File: config.mk
export PLATFORM = asap7
export DESIGN_NAME = mem_access_stage
export DESIGN_NICKNAME = d
export VERILOG_FILES = /design/src/rtl/mem_access_stage.sv
export SDC_FILE = /design/constraint.sdc
export NUM_CORES = 1
export LEC_CHECK = 0
export BUFFER_PORTS_ARGS = -buffer_cell BUFx2_ASAP7_75t_R
export CAP_MARGIN = 20
export CORE_ASPECT_RATIO = 0.5
export CORE_UTILIZATION = 23
export CORNER = BC
export CTS_CLUSTER_SIZE = 24
export DETAILED_ROUTE_END_ITERATION = 10
export PLACE_DENSITY = 0.47
export SLEW_MARGIN = 30
export SYNTH_ARGS = -nofsm -noshare
export SYNTH_HDL_FRONTEND = slang
export SYNTH_SLANG_ARGS = --single-unit
File: constraint.sdc
# times in ps, capacitances in fF
create_clock -name clk -period 760 [get_ports clk]
set_clock_uncertainty 5 [all_clocks]
set_input_delay 228 -clock clk [delete_from_list [all_inputs] [get_ports clk]]
set_output_delay 228 -clock clk [all_outputs]
set_load 1 [all_outputs]
File: src/rtl/mem_access_stage.sv
// -----------------------------------------------------------------------------
// mem_access_stage
// Memory stage of the 5-stage pipeline, between the EX/MEM and MEM/WB
// registers. It runs the data-memory request/ready handshake, formats store
// strobes and data, aligns and extends load data, and owns the MEM/WB register.
//
// Ports
//   clk, reset              clock and synchronous active-high reset
//   in_*                    EX/MEM pipeline register contents
//   rd_addr_mem/_write_mem  MEM-stage destination, for the hazard unit
//   mem_stall               freezes PC, IF/ID, ID/EX and EX/MEM this cycle
//   dmem_*                  data-memory request/ready interface
//   rd_addr_wb/_write_wb    MEM/WB destination and write enable
//   wb_data                 MEM/WB result
//   misaligned, bus_err     one-cycle error pulses
// -----------------------------------------------------------------------------
module mem_access_stage #(
   parameter int XLEN    = 32,
   parameter int TIMEOUT = 255
) (
   input  logic            clk,
   input  logic            reset,
   input  logic            in_valid,
   input  logic            in_mem_read,
   input  logic            in_mem_write,
   input  logic [2:0]      in_funct3,
   input  logic [XLEN-1:0] in_alu_result,
   input  logic [XLEN-1:0] in_store_data,
   input  logic [4:0]      in_rd_addr,
   input  logic            in_rd_write,
   output logic [4:0]      rd_addr_mem,
   output logic            rd_write_mem,
   output logic            mem_stall,
   output logic            dmem_req,
   output logic            dmem_we,
   output logic [XLEN-1:0] dmem_addr,
   output logic [XLEN-1:0] dmem_wdata,
   output logic [3:0]      dmem_wstrb,
   input  logic [XLEN-1:0] dmem_rdata,
   input  logic            dmem_ready,
   output logic [4:0]      rd_addr_wb,
   output logic            rd_write_wb,
   output logic [XLEN-1:0] wb_data,
   output logic            misaligned,
   output logic            bus_err
);

   typedef enum logic {
      ST_IDLE,
      ST_WAIT
   } state_t;

   localparam logic [7:0] TimeoutCnt = 8'(TIMEOUT);

   state_t          state_q, state_d;
   logic [7:0]      waitCnt_q, waitCnt_d;
   logic [4:0]      rdAddrWb_q;
   logic            rdWriteWb_q;
   logic [XLEN-1:0] wbData_q;
   logic            misaligned_q;
   logic            busErr_q;

   logic            memOp;
   logic            misal;
   logic            alignedOp;
   logic            complete;
   logic            abort;
   logic [1:0]      offset;
   logic [3:0]      strbRaw;
   logic [7:0]      loadByte;
   logic [15:0]     loadHalf;
   logic [XLEN-1:0] loadData;

   assign offset    = in_alu_result[1:0];
   assign memOp     = in_valid & (in_mem_read | in_mem_write);
   assign alignedOp = memOp & ~misal;

   // Load data is never forwarded out of MEM, so loads do not advertise a
   // write to the hazard unit until they reach WB.
   assign rd_addr_mem  = in_rd_addr;
   assign rd_write_mem = in_valid & in_rd_write & ~in_mem_read;

   assign dmem_we   = in_mem_write;
   assign dmem_addr = {in_alu_result[XLEN-1:2], 2'b00};

   assign rd_addr_wb  = rdAddrWb_q;
   assign rd_write_wb = rdWriteWb_q;
   assign wb_data     = wbData_q;
   assign misaligned  = misaligned_q;
   assign bus_err     = busErr_q;

   // Halfwords must sit on an even address and words on a multiple of four;
   // byte accesses can never be misaligned.
   always_comb begin
      misal = 1'b0;
      case (in_funct3[1:0])
         2'b01:   misal = offset[0];
         2'b10:   misal = (offset != 2'b00);
         default: misal = 1'b0;
      endcase
   end

   // Handshake FSM. A zero-wait access completes straight out of IDLE; only a
   // late ready moves us into WAIT. The EX/MEM inputs are frozen by mem_stall,
   // so address, data and strobes stay stable across the wait without any
   // extra holding registers. When the wait counter reaches TIMEOUT the
   // access is dropped so a dead slave cannot hang the core. Reset overrides
   // the request and stall combinationally so an access caught mid-wait is
   // abandoned in the very cycle reset is seen.
   always_comb begin
      state_d   = state_q;
      waitCnt_d = waitCnt_q;
      dmem_req  = 1'b0;
      mem_stall = 1'b0;
      complete  = 1'b0;
      abort     = 1'b0;
      case (state_q)
         ST_IDLE: begin
            if (alignedOp) begin
               dmem_req = 1'b1;
               if (dmem_ready) begin
                  complete = 1'b1;
               end else begin
                  mem_stall = 1'b1;
                  state_d   = ST_WAIT;
                  waitCnt_d = 8'd1;
               end
            end
         end
         ST_WAIT: begin
            if (!alignedOp) begin
               state_d   = ST_IDLE;
               waitCnt_d = 8'd0;
            end else if (dmem_ready) begin
               dmem_req  = 1'b1;
               complete  = 1'b1;
               state_d   = ST_IDLE;
               waitCnt_d = 8'd0;
            end else if (waitCnt_q == TimeoutCnt) begin
               abort     = 1'b1;
               state_d   = ST_IDLE;
               waitCnt_d = 8'd0;
            end else begin
               dmem_req  = 1'b1;
               mem_stall = 1'b1;
               waitCnt_d = waitCnt_q + 8'd1;
            end
         end
         default: begin
            state_d   = ST_IDLE;
            waitCnt_d = 8'd0;
         end
      endcase
      if (reset) begin
         dmem_req  = 1'b0;
         mem_stall = 1'b0;
      end
   end

   // State register and wait counter.
   always_ff @(posedge clk) begin
      if (reset) begin
         state_q   <= ST_IDLE;
         waitCnt_q <= 8'd0;
      end else begin
         state_q   <= state_d;
         waitCnt_q <= waitCnt_d;
      end
   end

   // Store formatting: the selected lane is replicated across the word so the
   // memory only has to honour the byte strobes. Loads never assert strobes.
   always_comb begin
      strbRaw    = 4'b1111;
      dmem_wdata = in_store_data;
      case (in_funct3[1:0])
         2'b00: begin
            strbRaw    = 4'b0001 << offset;
            dmem_wdata = {(XLEN/8){in_store_data[7:0]}};
         end
         2'b01: begin
            strbRaw    = 4'b0011 << {offset[1], 1'b0};
            dmem_wdata = {(XLEN/16){in_store_data[15:0]}};
         end
         default: begin
            strbRaw    = 4'b1111;
            dmem_wdata = in_store_data;
         end
      endcase
      dmem_wstrb = in_mem_write ? strbRaw : 4'b0000;
   end

   // Load extraction: pick the addressed byte or halfword out of the returned
   // word, then sign-extend (B/H) or zero-extend (BU/HU) it; words pass as-is.
   always_comb begin
      loadByte = dmem_rdata[{offset, 3'b000} +: 8];
      loadHalf = offset[1] ? dmem_rdata[16 +: 16] : dmem_rdata[0 +: 16];
      case (in_funct3)
         3'b000:  loadData = {{(XLEN-8){loadByte[7]}}, loadByte};
         3'b001:  loadData = {{(XLEN-16){loadHalf[15]}}, loadHalf};
         3'b100:  loadData = {{(XLEN-8){1'b0}}, loadByte};
         3'b101:  loadData = {{(XLEN-16){1'b0}}, loadHalf};
         default: loadData = dmem_rdata;
      endcase
   end

   // MEM/WB register. Non-memory ops pass straight through; memory ops only
   // write back in their completing cycle. Stalled, misaligned and aborted
   // cycles insert a bubble so nothing is written twice or written in error.
   // The error flags are registered so each fault shows as a single pulse
   // alongside the bubble it produced.
   always_ff @(posedge clk) begin
      if (reset) begin
         rdAddrWb_q   <= 5'd0;
         rdWriteWb_q  <= 1'b0;
         wbData_q     <= '0;
         misaligned_q <= 1'b0;
         busErr_q     <= 1'b0;
      end else begin
         misaligned_q <= memOp & misal;
         busErr_q     <= abort;
         if (complete || !memOp) begin
            rdAddrWb_q  <= in_rd_addr;
            rdWriteWb_q <= in_valid & in_rd_write;
            wbData_q    <= (complete && in_mem_read) ? loadData : in_alu_result;
         end else begin
            rdWriteWb_q <= 1'b0;
         end
      end
   end

endmodule
File: asap7_excerpts/config.mk
# From asap7/config.mk (excerpt)
# The design's config.mk overrides what is set with ?=.
export DONT_USE_CELLS          = *x1p*_ASAP7* *xp*_ASAP7*
export DONT_USE_CELLS          += SDF* ICG*
export PLACE_DENSITY ?= 0.60
export MIN_ROUTING_LAYER       ?= M2
export MIN_CLK_ROUTING_LAYER   ?= M4
export MAX_ROUTING_LAYER       ?= M7
File: asap7_excerpts/tech.lef
# From asap7/lef/asap7_tech_1x_201209.lef (excerpt)
LAYER M2
  TYPE ROUTING ;
  DIRECTION HORIZONTAL ;
  WIDTH 0.018 ;
  PITCH 0.045 0.036 ;
END M2
LAYER M3
  TYPE ROUTING ;
  DIRECTION VERTICAL ;
  PITCH 0.036 ;
  WIDTH 0.018 ;
END M3
LAYER M4
  TYPE ROUTING ;
  DIRECTION HORIZONTAL ;
  PITCH 0.048 ;
  WIDTH 0.024 ;
END M4
LAYER M5
  TYPE ROUTING ;
  DIRECTION VERTICAL ;
  PITCH 0.048 ;
  WIDTH 0.024 ;
END M5
LAYER M6
  TYPE ROUTING ;
  DIRECTION HORIZONTAL ;
  PITCH 0.064 ;
  WIDTH 0.032 ;
END M6
LAYER M7
  TYPE ROUTING ;
  DIRECTION VERTICAL ;
  PITCH 0.064 ;
  WIDTH 0.032 ;
  TYPE ROUTING ;
  DIRECTION VERTICAL ;
END M7
# From asap7/lef/asap7sc7p5t_28_R_1x_220121a.lef (excerpt)
SITE asap7sc7p5t
  CLASS CORE ;
  SIZE 0.054 BY 0.270 ;
END asap7sc7p5t
File: asap7_excerpts/setRC.tcl
# From asap7/setRC.tcl (excerpt)
# Resistance in kohm and capacitance in fF, per um of wire. Final timing uses extracted values instead.
set_layer_rc -layer M2 -resistance 4.62311E-02 -capacitance 1.84542E-01
set_layer_rc -layer M3 -resistance 3.63251E-02 -capacitance 1.53955E-01
set_layer_rc -layer M4 -resistance 2.03083E-02 -capacitance 1.89434E-01
set_layer_rc -layer M5 -resistance 1.93005E-02 -capacitance 1.71593E-01
set_layer_rc -layer M6 -resistance 1.18619E-02 -capacitance 1.76146E-01
set_layer_rc -layer M7 -resistance 1.25311E-02 -capacitance 1.47030E-01
set_wire_rc -signal -resistance 3.23151E-02 -capacitance 1.73323E-01
set_wire_rc -clock -resistance 5.13971E-02 -capacitance 1.44549E-01
File: asap7_excerpts/cells.lib
/* Excerpt of the cell library that the flow read, with its values unchanged. Cells: for some kinds
   of gate, the type with the most instances after synthesis of run 1. Some cells of the worst setup
   path after layout of run 1 are included. Some of that path's arcs have their delay table, in
   full. Further tables are examples, with their first few index points only. All files have the
   units and conditions of the first. Other cells, attributes and tables are omitted. */
/* asap7/lib/NLDM/asap7sc7p5t_AO_RVT_FF_nldm_211120.lib.gz */
library (asap7sc7p5t_AO_RVT_FF_nldm_211120) {
  delay_model : table_lookup;
  capacitive_load_unit (1,ff);
  leakage_power_unit : "1pW";
  time_unit : "1ps";
  voltage_unit : "1V";
  input_threshold_pct_fall : 50;
  input_threshold_pct_rise : 50;
  nom_temperature : 0;
  nom_voltage : 0.77;
  output_threshold_pct_fall : 50;
  output_threshold_pct_rise : 50;
  slew_lower_threshold_pct_fall : 10;
  slew_lower_threshold_pct_rise : 10;
  slew_upper_threshold_pct_fall : 90;
  slew_upper_threshold_pct_rise : 90;
  operating_conditions (PVT_0P77V_0C) {
    process : 1;
    temperature : 0;
    voltage : 0.77;
  }
  cell (AO21x1_ASAP7_75t_R) {
    area : 0.08748;
    leakage_power () {
      value : 82.0151;
    }
    pin (Y) {
      direction : output;
      function : "(A1 * A2) + (B)";
    }
    pin (A1) {
      direction : input;
      capacitance : 0.620008;
    }
    pin (A2) {
      direction : input;
      capacitance : 0.634173;
    }
    pin (B) {
      direction : input;
      capacitance : 0.634463;
    }
  }
}
/* asap7/lib/NLDM/asap7sc7p5t_INVBUF_RVT_FF_nldm_220122.lib.gz */
library (asap7sc7p5t_INVBUF_RVT_FF_nldm_211120) {
  lu_table_template (delay_template_7x7_x1) {
    variable_1 : input_net_transition;
    variable_2 : total_output_net_capacitance;
  }
  cell (BUFx2_ASAP7_75t_R) {
    area : 0.0729;
    leakage_power () {
      value : 86.9786;
    }
    pin (Y) {
      direction : output;
      function : "A";
    }
    pin (A) {
      direction : input;
      capacitance : 0.577042;
    }
  }
  cell (INVx1_ASAP7_75t_R) {
    area : 0.04374;
    leakage_power () {
      value : 32.6162;
    }
    pin (Y) {
      direction : output;
      function : "!A";
    }
    pin (A) {
      direction : input;
      capacitance : 0.683716;
    }
  }
  cell (INVx3_ASAP7_75t_R) {
    area : 0.0729;
    pin (Y) {
      direction : output;
      function : "!A";
      timing () {
        related_pin : "A";
        timing_sense : negative_unate;
        timing_type : combinational;
        cell_fall (delay_template_7x7_x1) {
          index_1 ("5, 10, 20, 40, 80, 160, 320");
          index_2 ("1.44, 2.88, 5.76, 11.52, 23.04, 46.08, 92.16");
          values ( \
            "3.94595, 5.15738, 7.41293, 11.901, 20.8236, 38.685, 74.3975", \
            "4.88319, 6.47355, 8.99894, 13.435, 22.4194, 40.3153, 75.9561", \
            "6.05869, 8.23703, 11.5694, 16.7122, 25.6521, 43.4184, 79.0566", \
            "7.5174, 10.3766, 14.8628, 21.7159, 32.1808, 49.7489, 85.6011", \
            "9.16174, 12.9761, 18.9832, 28.1473, 41.9186, 62.8259, 98.5197", \
            "10.7417, 15.8353, 23.78, 36.1412, 54.7289, 82.2742, 124.39", \
            "11.5176, 18.3699, 29.0326, 45.4385, 70.5542, 107.662, 162.674" \
          );
        }
      }
    }
    pin (A) {
      direction : input;
      capacitance : 1.95945;
    }
  }
}
/* asap7/lib/NLDM/asap7sc7p5t_SIMPLE_RVT_FF_nldm_211120.lib.gz */
library (asap7sc7p5t_SIMPLE_RVT_FF_nldm_250407) {
  lu_table_template (delay_template_7x7) {
    variable_1 : input_net_transition;
    variable_2 : total_output_net_capacitance;
  }
  power_lut_template (power_template_7x7) {
    variable_1 : input_transition_time;
    variable_2 : total_output_net_capacitance;
  }
  cell (AND2x2_ASAP7_75t_R) {
    area : 0.08748;
    cell_leakage_power : 91.3895;
    leakage_power () {
      value : 91.3895;
    }
    pin (Y) {
      direction : output;
      function : "(A * B)";
      internal_power () {
        related_pin : "B";
        rise_power (power_template_7x7) {
          index_1 ("5, 10");
          index_2 ("1.44, 2.88, 5.76");
          values ( \
            "0.577474, 0.596758, 0.615319", \
            "0.568742, 0.585598, 0.606037" \
          );
        }
      }
    }
    pin (A) {
      direction : input;
      capacitance : 0.565527;
    }
    pin (B) {
      direction : input;
      capacitance : 0.577011;
    }
  }
  cell (OR3x2_ASAP7_75t_R) {
    area : 0.10206;
    pin (Y) {
      direction : output;
      function : "(A) + (B) + (C)";
      timing () {
        related_pin : "A";
        timing_sense : positive_unate;
        timing_type : combinational;
        cell_fall (delay_template_7x7) {
          index_1 ("5, 10, 20, 40, 80, 160, 320");
          index_2 ("1.44, 2.88, 5.76, 11.52, 23.04, 46.08, 92.16");
          values ( \
            "22.7368, 25.6574, 30.3851, 38.3175, 52.4881, 79.5631, 133.181", \
            "23.9562, 26.8677, 31.597, 39.5291, 53.6926, 80.7688, 134.41", \
            "26.8068, 29.7121, 34.4338, 42.3575, 56.557, 83.638, 137.268", \
            "32.2855, 35.246, 39.9826, 47.9098, 62.1098, 89.1965, 142.821", \
            "40.2805, 43.2826, 48.1743, 56.2906, 70.7073, 97.8667, 151.453", \
            "52.152, 55.3652, 60.4281, 68.5809, 82.9737, 110.359, 164.051", \
            "70.3984, 73.9392, 79.4132, 87.9408, 102.48, 129.606, 183.379" \
          );
        }
      }
    }
    pin (A) {
      direction : input;
      capacitance : 0.654571;
    }
    pin (B) {
      direction : input;
      capacitance : 0.613134;
    }
    pin (C) {
      direction : input;
      capacitance : 0.643408;
    }
  }
}
/* asap7/lib/NLDM/asap7sc7p5t_SEQ_RVT_FF_nldm_220123.lib */
library (asap7sc7p5t_SEQ_RVT_FF_nldm_220123) {
  power_lut_template (passive_power_template_7x1) {
    variable_1 : input_transition_time;
  }
  cell (DFFHQNx1_ASAP7_75t_R) {
    area : 0.2916;
    leakage_power () {
      value : 150.698;
    }
    pin (QN) {
      direction : output;
      function : "IQN";
    }
    pin (CLK) {
      direction : input;
      capacitance : 0.52201;
      internal_power () {
        when : "(!D * !QN)";
        fall_power (passive_power_template_7x1) {
          index_1 ("5, 10");
          values ( \
            "0.729938, 0.724046" \
          );
        }
      }
    }
    pin (D) {
      direction : input;
      capacitance : 0.62135;
    }
    ff (IQN,IQNN) {
      clocked_on : "CLK";
      next_state : "!D";
    }
  }
}
# The excerpt's cells in the synthesized netlist of run 1

Instances and area:

| cell type        | count | area of all instances (um2) |
|---|---|---|
| BUFx2            | 75    | 5.468 |
| AND2x2           | 64    | 5.599 |
| AO21x1           | 59    | 5.161 |
| INVx1            | 51    | 2.231 |
| DFFHQNx1         | 49    | 14.288 |
| INVx3            | 2     | 0.146 |
| OR3x2            | 1     | 0.102 |
| other types (30) | 215   | 23.241 |
| all cells        | 516   | 56.235 |

# Slew, load and delay along the final worst setup path of run 1

With extracted wires. A load is pins plus wire; the timer also models wire resistance, so a delay can differ from the table's value at that load.

Path kind: input -> output
Input arrival: 228.0 ps

Arcs:

| cell type | pins | edges      | wire delay to the input (ps) | input slew (ps) | fanout | load capacitance (fF) | cell delay (ps) | output arrival (ps) |
|---|---|---|---|---|---|---|---|---|
| BUFx2     | A->Y | rise->rise | 0.0                          | 0.2             | 25     | 21.55                 | 36.5            | 264.6 |
| INVx3     | A->Y | rise->fall | 4.8                          | 73.1            | 15     | 13.87                 | 28.7            | 298.1 |
| OR3x2     | A->Y | fall->fall | 2.7                          | 42.0            | 4      | 4.97                  | 38.8            | 339.6 |
| AND4x1    | C->Y | fall->fall | 0.6                          | 21.3            | 9      | 7.12                  | 31.0            | 371.2 |
| AND3x1    | C->Y | fall->fall | 0.6                          | 40.1            | 2      | 1.34                  | 21.8            | 393.6 |
| BUFx2     | A->Y | fall->fall | 0.1                          | 10.6            | 1      | 1.43                  | 15.1            | 408.8 |

Arrival time: 409.0 ps
Required time: 527.0 ps
Slack: 118.0 ps

==> results of run 1 <==
==> cell families after synthesis <==
family,Yosys count
AND/OR/NAND/NOR,154
other,1
AO/OA/AOI/OAI,172
flip-flops,49
XOR/XNOR,3
buffers and inverters,137
==> critical path: stages <==
cell and delay, ps:
BUFx2_ASAP7_75t_R 37, INVx3_ASAP7_75t_R 29, OR3x2_ASAP7_75t_R 39, AND4x1_ASAP7_75t_R 31, AND3x1_ASAP7_75t_R 22, BUFx2_ASAP7_75t_R 15
==> layer usage <==
| layer | track usage | up-vias |
|---|---|---|
| M6 | 0 | 0 |
| M4 | 0.0278 | 208 |
| M3 | 0.126 | 346 |
| M5 | 0.0461 | 2 |
| M1 | - | 2033 |
| M7 | 0 | - |
| M2 | 0.152 | 2730 |
==> Yosys cell counts <==
cell	number	area, um^2
BUFx2_ASAP7_75t_R	75	5.47
AND2x2_ASAP7_75t_R	64	5.60
AO21x1_ASAP7_75t_R	59	5.16
INVx1_ASAP7_75t_R	51	2.23
DFFHQNx1_ASAP7_75t_R	49	14.3
OA21x2_ASAP7_75t_R	45	4.59
OA211x2_ASAP7_75t_R	38	4.43
OR3x1_ASAP7_75t_R	34	2.97
AND4x1_ASAP7_75t_R	12	1.22
AND3x1_ASAP7_75t_R	10	0.875
AOI21x1_ASAP7_75t_R	8	0.933
OR2x2_ASAP7_75t_R	8	0.700
OR4x1_ASAP7_75t_R	8	0.816
NOR2x1_ASAP7_75t_R	7	0.612
OA22x2_ASAP7_75t_R	6	0.875
BUFx3_ASAP7_75t_R	4	0.350
NAND2x1_ASAP7_75t_R	4	0.350
AO21x2_ASAP7_75t_R	3	0.306
AO22x1_ASAP7_75t_R	3	0.394
BUFx6f_ASAP7_75t_R	3	0.437
OAI21x1_ASAP7_75t_R	3	0.350
XNOR2x2_ASAP7_75t_R	3	0.481
AO32x1_ASAP7_75t_R	2	0.233
AOI221x1_ASAP7_75t_R	2	0.408
INVx3_ASAP7_75t_R	2	0.146
NAND3x2_ASAP7_75t_R	2	0.583
AND3x2_ASAP7_75t_R	1	0.102
AO221x1_ASAP7_75t_R	1	0.146
AOI211x1_ASAP7_75t_R	1	0.175
BUFx4f_ASAP7_75t_R	1	0.117
INVx2_ASAP7_75t_R	1	0.0583
NAND3x1_ASAP7_75t_R	1	0.160
OA31x2_ASAP7_75t_R	1	0.219
OR2x6_ASAP7_75t_R	1	0.175
OR3x2_ASAP7_75t_R	1	0.102
OR5x1_ASAP7_75t_R	1	0.117
TIELOx1_ASAP7_75t_R	1	0.0437
==> state kept, by name, indices dropped and copies added (netlist names) <==
| register | flops |
|---|---|
| wb_data | 32 |
| waitCnt_q | 8 |
| state_q | 1 |
| misaligned | 1 |
| rd_write_wb | 1 |
| rd_addr_wb | 5 |
| bus_err | 1 |
==> stage by stage <==
stage	util	instance area (um^2)
after CTS	0.295	70.3
after global routing	0.295	70.3
after global placement	0.289	68.8
after detailed placement	0.289	68.8
after floorplan	-	56.3
final	0.295	70.3
==> area by class of cell <==
| type | count | area (um^2) | share of cell area |
|---|---|---|---|
| Multi-Input combinational cell | 329 | 33.1 | 0.471 |
| Timing Repair Buffer | 227 | 16.6 | 0.236 |
| Sequential cell | 49 | 14.3 | 0.203 |
| Inverter | 54 | 2.43 | 0.0346 |
| Tap cell | 80 | 2.33 | 0.0332 |
| Clock buffer | 6 | 1.11 | 0.0158 |
| Clock inverter | 2 | 0.394 | 0.00560 |
| Tie cell | 2 | 0.0875 | 0.00124 |
==> report_power, final <==
part	total [mW]	switching (mW)	internal, mW
Clock	0.0796	0.0388	0.0408
Sequential	0.108	0.00251	0.106
Combinational	0.103	0.0462	0.0570
==> final timing paths <==
check	end	slack, ps	depth (start not counted)
worst max-delay path	mem_stall	118	6
worst min-delay path	wb_data[7]	38	1
worst max register to register	bus_err	564	5
worst min register to register	wb_data[7]	38	1
==> out/summary.txt, run 1 <==
=====================================================================================================
# hold bufs at CTS                                                                                  0
Setup repair after global routing missed its margin                                             false
CTS Buf Count                                                                                       5
Commonest non-fill, non-tap cell in the layout                                           BUFx2_ASAP7_75t_R
Clk root buf                                                                             BUFx8_ASAP7_75t_R
Simple-gate area share of the yosys netlist                                                     0.256
DRT M2 WL                                                                                      740 um
Routed vias/inst                                                                                 7.10
Hold Worst Slack                                                                              38.5 ps
Standard-cell row count                                                                            40
Time the worst path needs with I/O delays and setup                                            642 ps
Clock Latency Late Sink                                                                         39 ps
Result of the run                                                                        complete, no violations
Register bit count reported by yosys                                                               49
Final antenna-violating net count                                                                   0
Peak supply drop                                                                              1.85 mV
Pre-CTS worst setup slack                                                                      119 ps
Number of cells in the design after placement                                                     741
Bufs on Longest Clock Path                                                                          2
Share of final-layout standard cells stronger than drive strength 1                             0.614
Die span in x                                                                                 24.1 um
Post-synthesis share of cell area spent on full adders, half adders and majority gates              0
Via count of the first global-routing pass                                                      5,179
Number of distinct standard cells referenced by the synthesized netlist                            37
Core Footprint                                                                               239 um^2
Min-delay src                                                                              wb_data[7]
Final period utilization                                                                        0.845
Starting utilization of the core area                                                           0.236
Drt pass-1 iters                                                                                    4
Critical path startpoint                                                                 in_funct3[0]
Detail-routed net length per standard cell                                                    2.54 um
CTS tree                                                                                         done
Avg Cell Area, Syn                                                                         0.109 um^2
Total Negative Setup Slacks                                                                      0 ps
Most frequent cells in the layout                                                        BUFx2_ASAP7_75t_R (225), AND2x2_ASAP7_75t_R (64), AO21x1_ASAP7_75t_R (59)
Clock tree sinks                                                                                   49
Clock slew at reported path FFs                                                                 16 ps
PortBufs                                                                                          225
Max Cap Viol                                                                                        0
Vertical extent of the die                                                                    13.1 um
M4 routed WL                                                                                   132 um
Area of the die                                                                              315 um^2
First-pass GRT wire length                                                                    2750 um
Portion of the post-synthesis area used by sequential elements                                  0.254
Via count                                                                                       5,319
Post-layout nets                                                                                  779
Count of mapped cells out of synthesis                                                            516
Slew at the pin with the worst max-slew slack                                                  178 ps
Largest net degree at the start of global routing                                                  38
Endpoints failing setup                                                                             0
Overall fraction of global-route tracks in use                                                 0.0710
Final setup margin                                                                             118 ps
Worst R2R Start                                                                          waitCnt_q[0]
Total power per unit cell area                                                           4140 nW/um^2
Peak clock frequency supported by timing                                                     1.56 GHz
Post CTS Setup Buffer Count                                                                         0
Number of remaining DRC errors                                                                      0
Final hold violation count                                                                          0
Pwr Total                                                                                      291 uW
Dominant combinational cell family by area after synthesis                               compound AO/OA/AOI/OAI gates
Post-Synthesis Cell Area                                                                    56.2 um^2
Category of the worst setup path capture point                                           primary output
Worst setup path class                                                                         in2out
Compound-gate portion of the synthesized area                                                   0.324
Critical Path AT                                                                               409 ps
Post-synthesis xor/xnor area fraction                                                         0.00856
Number of slew-limit violations in the final report                                                 0
Yosys warning total                                                                                 1
Critical path peak fanout                                                                          25
Final cell count without fillers                                                                  749
I/O Pins                                                                                          228
Number of gates given a new drive strength after cts                                                0
Critical Path Start Type                                                                   input port
M3 wire length                                                                                 798 um
Headroom to the max-slew limit                                                                  0.443
CTS H-Tree Depth                                                                                    2
Routability Congestion                                                                          0.549
Fill cell count                                                                                 1,197
Post-DP HPWL                                                                                  1490 um
Number of antenna repair diodes                                                                     0
Area growth from synthesis to final layout                                                      25.0%
Required time at the endpoint of the critical path                                             527 ps
Static Leak                                                                                   43.7 nW
Sum of overflow across all layers after global routing                                              0
Starting DRC count in detailed routing                                                             69
Path type of the worst min-delay path                                                         reg2reg
Total detailed-routing wirelength                                                             1900 um
=====================================================================================================
Note: power is estimated with default switching activity, not from simulation.
==> run 2: changes to the inputs <==
Settings changed: ABC_AREA from default to 1, PLACE_DENSITY 0.47 to 0.46.
Clock period 760 ps to 607 ps, I/O delays scaled along.
==> out/summary.txt, run 2 <==
======================================================================================
Drt pass-1 iters                                                                     4   unchanged
Most frequent cell on the critical path                                   BUFx2_ASAP7_75t_R
Critical path peak fanout                                                           22   -12%
Overall fraction of global-route tracks in use                                  0.0677   -0.00333
Synth area leader                                                         DFFHQNx1_ASAP7_75t_R
# hold bufs at CTS                                                                   0   unchanged
Critical Path AT                                                                362 ps   -48 ps
Number of gates given a new drive strength after cts                                 0   unchanged
Detail-routed net length per standard cell                                     2.32 um   -8.4%
Die span in x                                                                  25.6 um   +6.2%
Via count                                                                        5,656   +6.3%
Static Leak                                                                    45.2 nW   +3.4%
P_int                                                                           249 uW   +23%
PortBufs                                                                           225   unchanged
Setup repair after global routing missed its margin                              false
Max FFs per register                                                                32   unchanged
Endpoints failing setup                                                              0   unchanged
Switching power summed over all nets                                            129 uW   +47%
CTS tree                                                                          done
Path type of the worst min-delay path                                          reg2reg
List of cells traversed by the critical path                              BUFx2, NOR2x1, INVx1, AO21x1, AND3x1, BUFx2
Combinational power share                                                        0.379   +0.024
Peak clock frequency supported by timing                                      1.82 GHz
Area of the die                                                               353 um^2   +12%
Largest incremental delay on the critical path                                   48 ps   +9 ps
Post-synth top flop                                                       DFFHQNx1_ASAP7_75t_R
Fraction of post-synthesis cell area in the top cell type by area                0.223   -0.0312
Clock Latency Late Sink                                                          39 ps   about the same
Bufs on Longest Clock Path                                                           2   unchanged
Fill cell count                                                                  1,354   +13%
Final cell count without fillers                                                   864   +15%
CTS H-Tree Depth                                                                     2   unchanged
Routed vias/inst                                                                  6.55   -7.8%
Worst setup path class                                                          in2out
Clk root buf                                                              BUFx8_ASAP7_75t_R
Sum of overflow across all layers after global routing                               0   unchanged
Clock tree sinks                                                                    49   unchanged
Yosys warning total                                                                  1   unchanged
Final antenna-violating net count                                                    0   unchanged
Portion of the post-synthesis area used by sequential elements                   0.223   -0.0312
Slew at the pin with the worst max-slew slack                                   141 ps   -36.8 ps
Slowest cell on crit path                                                 INVx1_ASAP7_75t_R
Post-layout nets                                                                   888   +14%
I/O Pins                                                                           228   unchanged
Switching Share                                                                  0.340   +0.0396
Number of slew-limit violations in the final report                                  0   unchanged
Share of final-layout standard cells stronger than drive strength 1              0.409   -0.206
Post-Synthesis Cell Area                                                     64.1 um^2   +14%
Area contributors post-synth                                              DFFHQNx1_ASAP7_75t_R (22%), NAND2x1_ASAP7_75t_R (11%), OAI21x1_ASAP7_75t_R (9.6%)
Total Negative Setup Slacks                                                       0 ps   unchanged
Starting utilization of the core area                                            0.234   -0.00128
Max Cap Viol                                                                         0   unchanged
Area growth from synthesis to final layout                                       22.9%
Async SR Flop Fraction                                                               0   unchanged
Hold Worst Slack                                                               40.6 ps   +2.10 ps
Number of cells in the design after placement                                      856   +16%
Post CTS Setup Buffer Count                                                          0   unchanged
Part of the power in registers                                                   0.358   -0.014
Standard-cell row count                                                             43   +7.5%
Number of antenna repair diodes                                                      0   unchanged
CTS Buf Count                                                                        5   unchanged
Top cells by count, synth                                                 INVx1_ASAP7_75t_R (102), NAND2x1_ASAP7_75t_R (81), BUFx2_ASAP7_75t_R (63), OAI21x1_ASAP7_75t_R (53)
Pre-CTS worst setup slack                                                      59.0 ps   -60.0 ps
Headroom to the max-slew limit                                                   0.558   +0.115
Number of distinct standard cells referenced by the synthesized netlist             30   -19%
Peak supply drop                                                               1.45 mV   -22%
Largest net degree at the start of global routing                                   40   +5.3%
Starting DRC count in detailed routing                                              70   +1.4%
Post-DP HPWL                                                                   1660 um   +12%
Category of the worst setup path capture point                            primary output
Routability Congestion                                                           0.562   +2.4%
Register bit count reported by yosys                                                49   unchanged
Result of the run                                                         complete, no violations
Required time at the endpoint of the critical path                              420 ps   -107 ps
Count leader, synth                                                       INVx1_ASAP7_75t_R
First-pass GRT wire length                                                     2970 um   +8.0%
Final setup margin                                                             58.4 ps   -59.6 ps
Part of the total power dissipated in the clock network                          0.264   -0.010
Commonest non-fill, non-tap cell in the layout                            BUFx2_ASAP7_75t_R
Clock slew at reported path FFs                                                  15 ps   about the same
Avg Cell Area, Syn                                                          0.104 um^2   -4.4%
Number of remaining DRC errors                                                       0   unchanged
Time the worst path needs with I/O delays and setup                             549 ps
Via count of the first global-routing pass                                       5,613   +8.4%
Total detailed-routing wirelength                                              2010 um   +5.6%
Final period utilization                                                         0.904
Most frequent cells in the layout                                         BUFx2_ASAP7_75t_R (225), INVx1_ASAP7_75t_R (102), NAND2x1_ASAP7_75t_R (81)
Vertical extent of the die                                                     13.8 um   +5.7%
Count of mapped cells out of synthesis                                             615   +19%
Critical Path Start Type                                                    input port
Core Footprint                                                                273 um^2   +15%
Total power per unit cell area                                            4800 nW/um^2   +16%
Final hold violation count                                                           0   unchanged
======================================================================================
run 2: final cells by class:
type | instances | area (um^2) | share of cell area
multi-input combinational | 379 | 38.3 | 0.487
timing repair buffer | 234 | 17.3 | 0.220
sequential | 49 | 14.3 | 0.181
inverter | 106 | 4.74 | 0.0602
tap | 86 | 2.51 | 0.0318
clock buffer | 6 | 1.11 | 0.0141
clock inverter | 2 | 0.394 | 0.00500
tie | 2 | 0.0875 | 0.00111
run 2: cells by family (layout without fill, tap and decap cells):
logic type / after synthesis / count (layout) / synth area share
other: 1 / 2 / 0.000682
AND/OR/NAND/NOR: 193 / 193 / 0.283
XOR/XNOR: 1 / 1 / 0.00250
buffers and inverters: 186 / 348 / 0.181
AO/OA/AOI/OAI: 185 / 185 / 0.310
flip-flops: 49 / 49 / 0.223
run 2: routing by layer:
| metal | track usage | vias up | wire, um |
|---|---|---|---|
| M3 | 0.129 | 353 | 914 |
| M7 | 0 | - | 0 |
| M4 | 0.0214 | 214 | 125 |
| M5 | 0.0419 | 0 | 221 |
| M1 | - | 2226 | - |
| M6 | 0 | 0 | 0 |
| M2 | 0.141 | 2863 | 747 |
run 2: worst paths after layout:
kind	depth (start not counted)	slack [ps]	endpoint	start
hold reg to reg	2	41	wb_data[1]	wb_data[1]
setup reg to reg	6	430	state_q	waitCnt_q[0]
hold / removal	2	41	wb_data[1]	wb_data[1]
setup / recovery	6	58	dmem_wstrb[1]	in_funct3[1]
run 2: through the flow:
step / instance area, um^2 / utilization / total power, mW
floorplan: 64.1 / - / 0.239
global placement: 77.2 / 0.283 / 0.284
detailed placement: 77.2 / 0.283 / 0.284
CTS: 78.7 / 0.288 / 0.381
global route: 78.7 / 0.288 / 0.391
finish: 78.7 / 0.288 / 0.378
run 2: worst max-delay path, delay by kind of cell:
family | cells | cell delay (ps)
AOI/OAI and AO/OA | 1 | 20
buffers and inverters | 3 | 94
and+or+nand+nor | 2 | 57
run 2: power groups by stage:
stage | Clock (mW) | Sequential (mW) | Combinational, mW
floorplan | 0 | 0.139 | 0.101
global placement | 0 | 0.139 | 0.144
detailed placement | 0 | 0.139 | 0.144
CTS | 0.101 | 0.135 | 0.145
global route | 0.104 | 0.136 | 0.151
finish | 0.0996 | 0.135 | 0.143
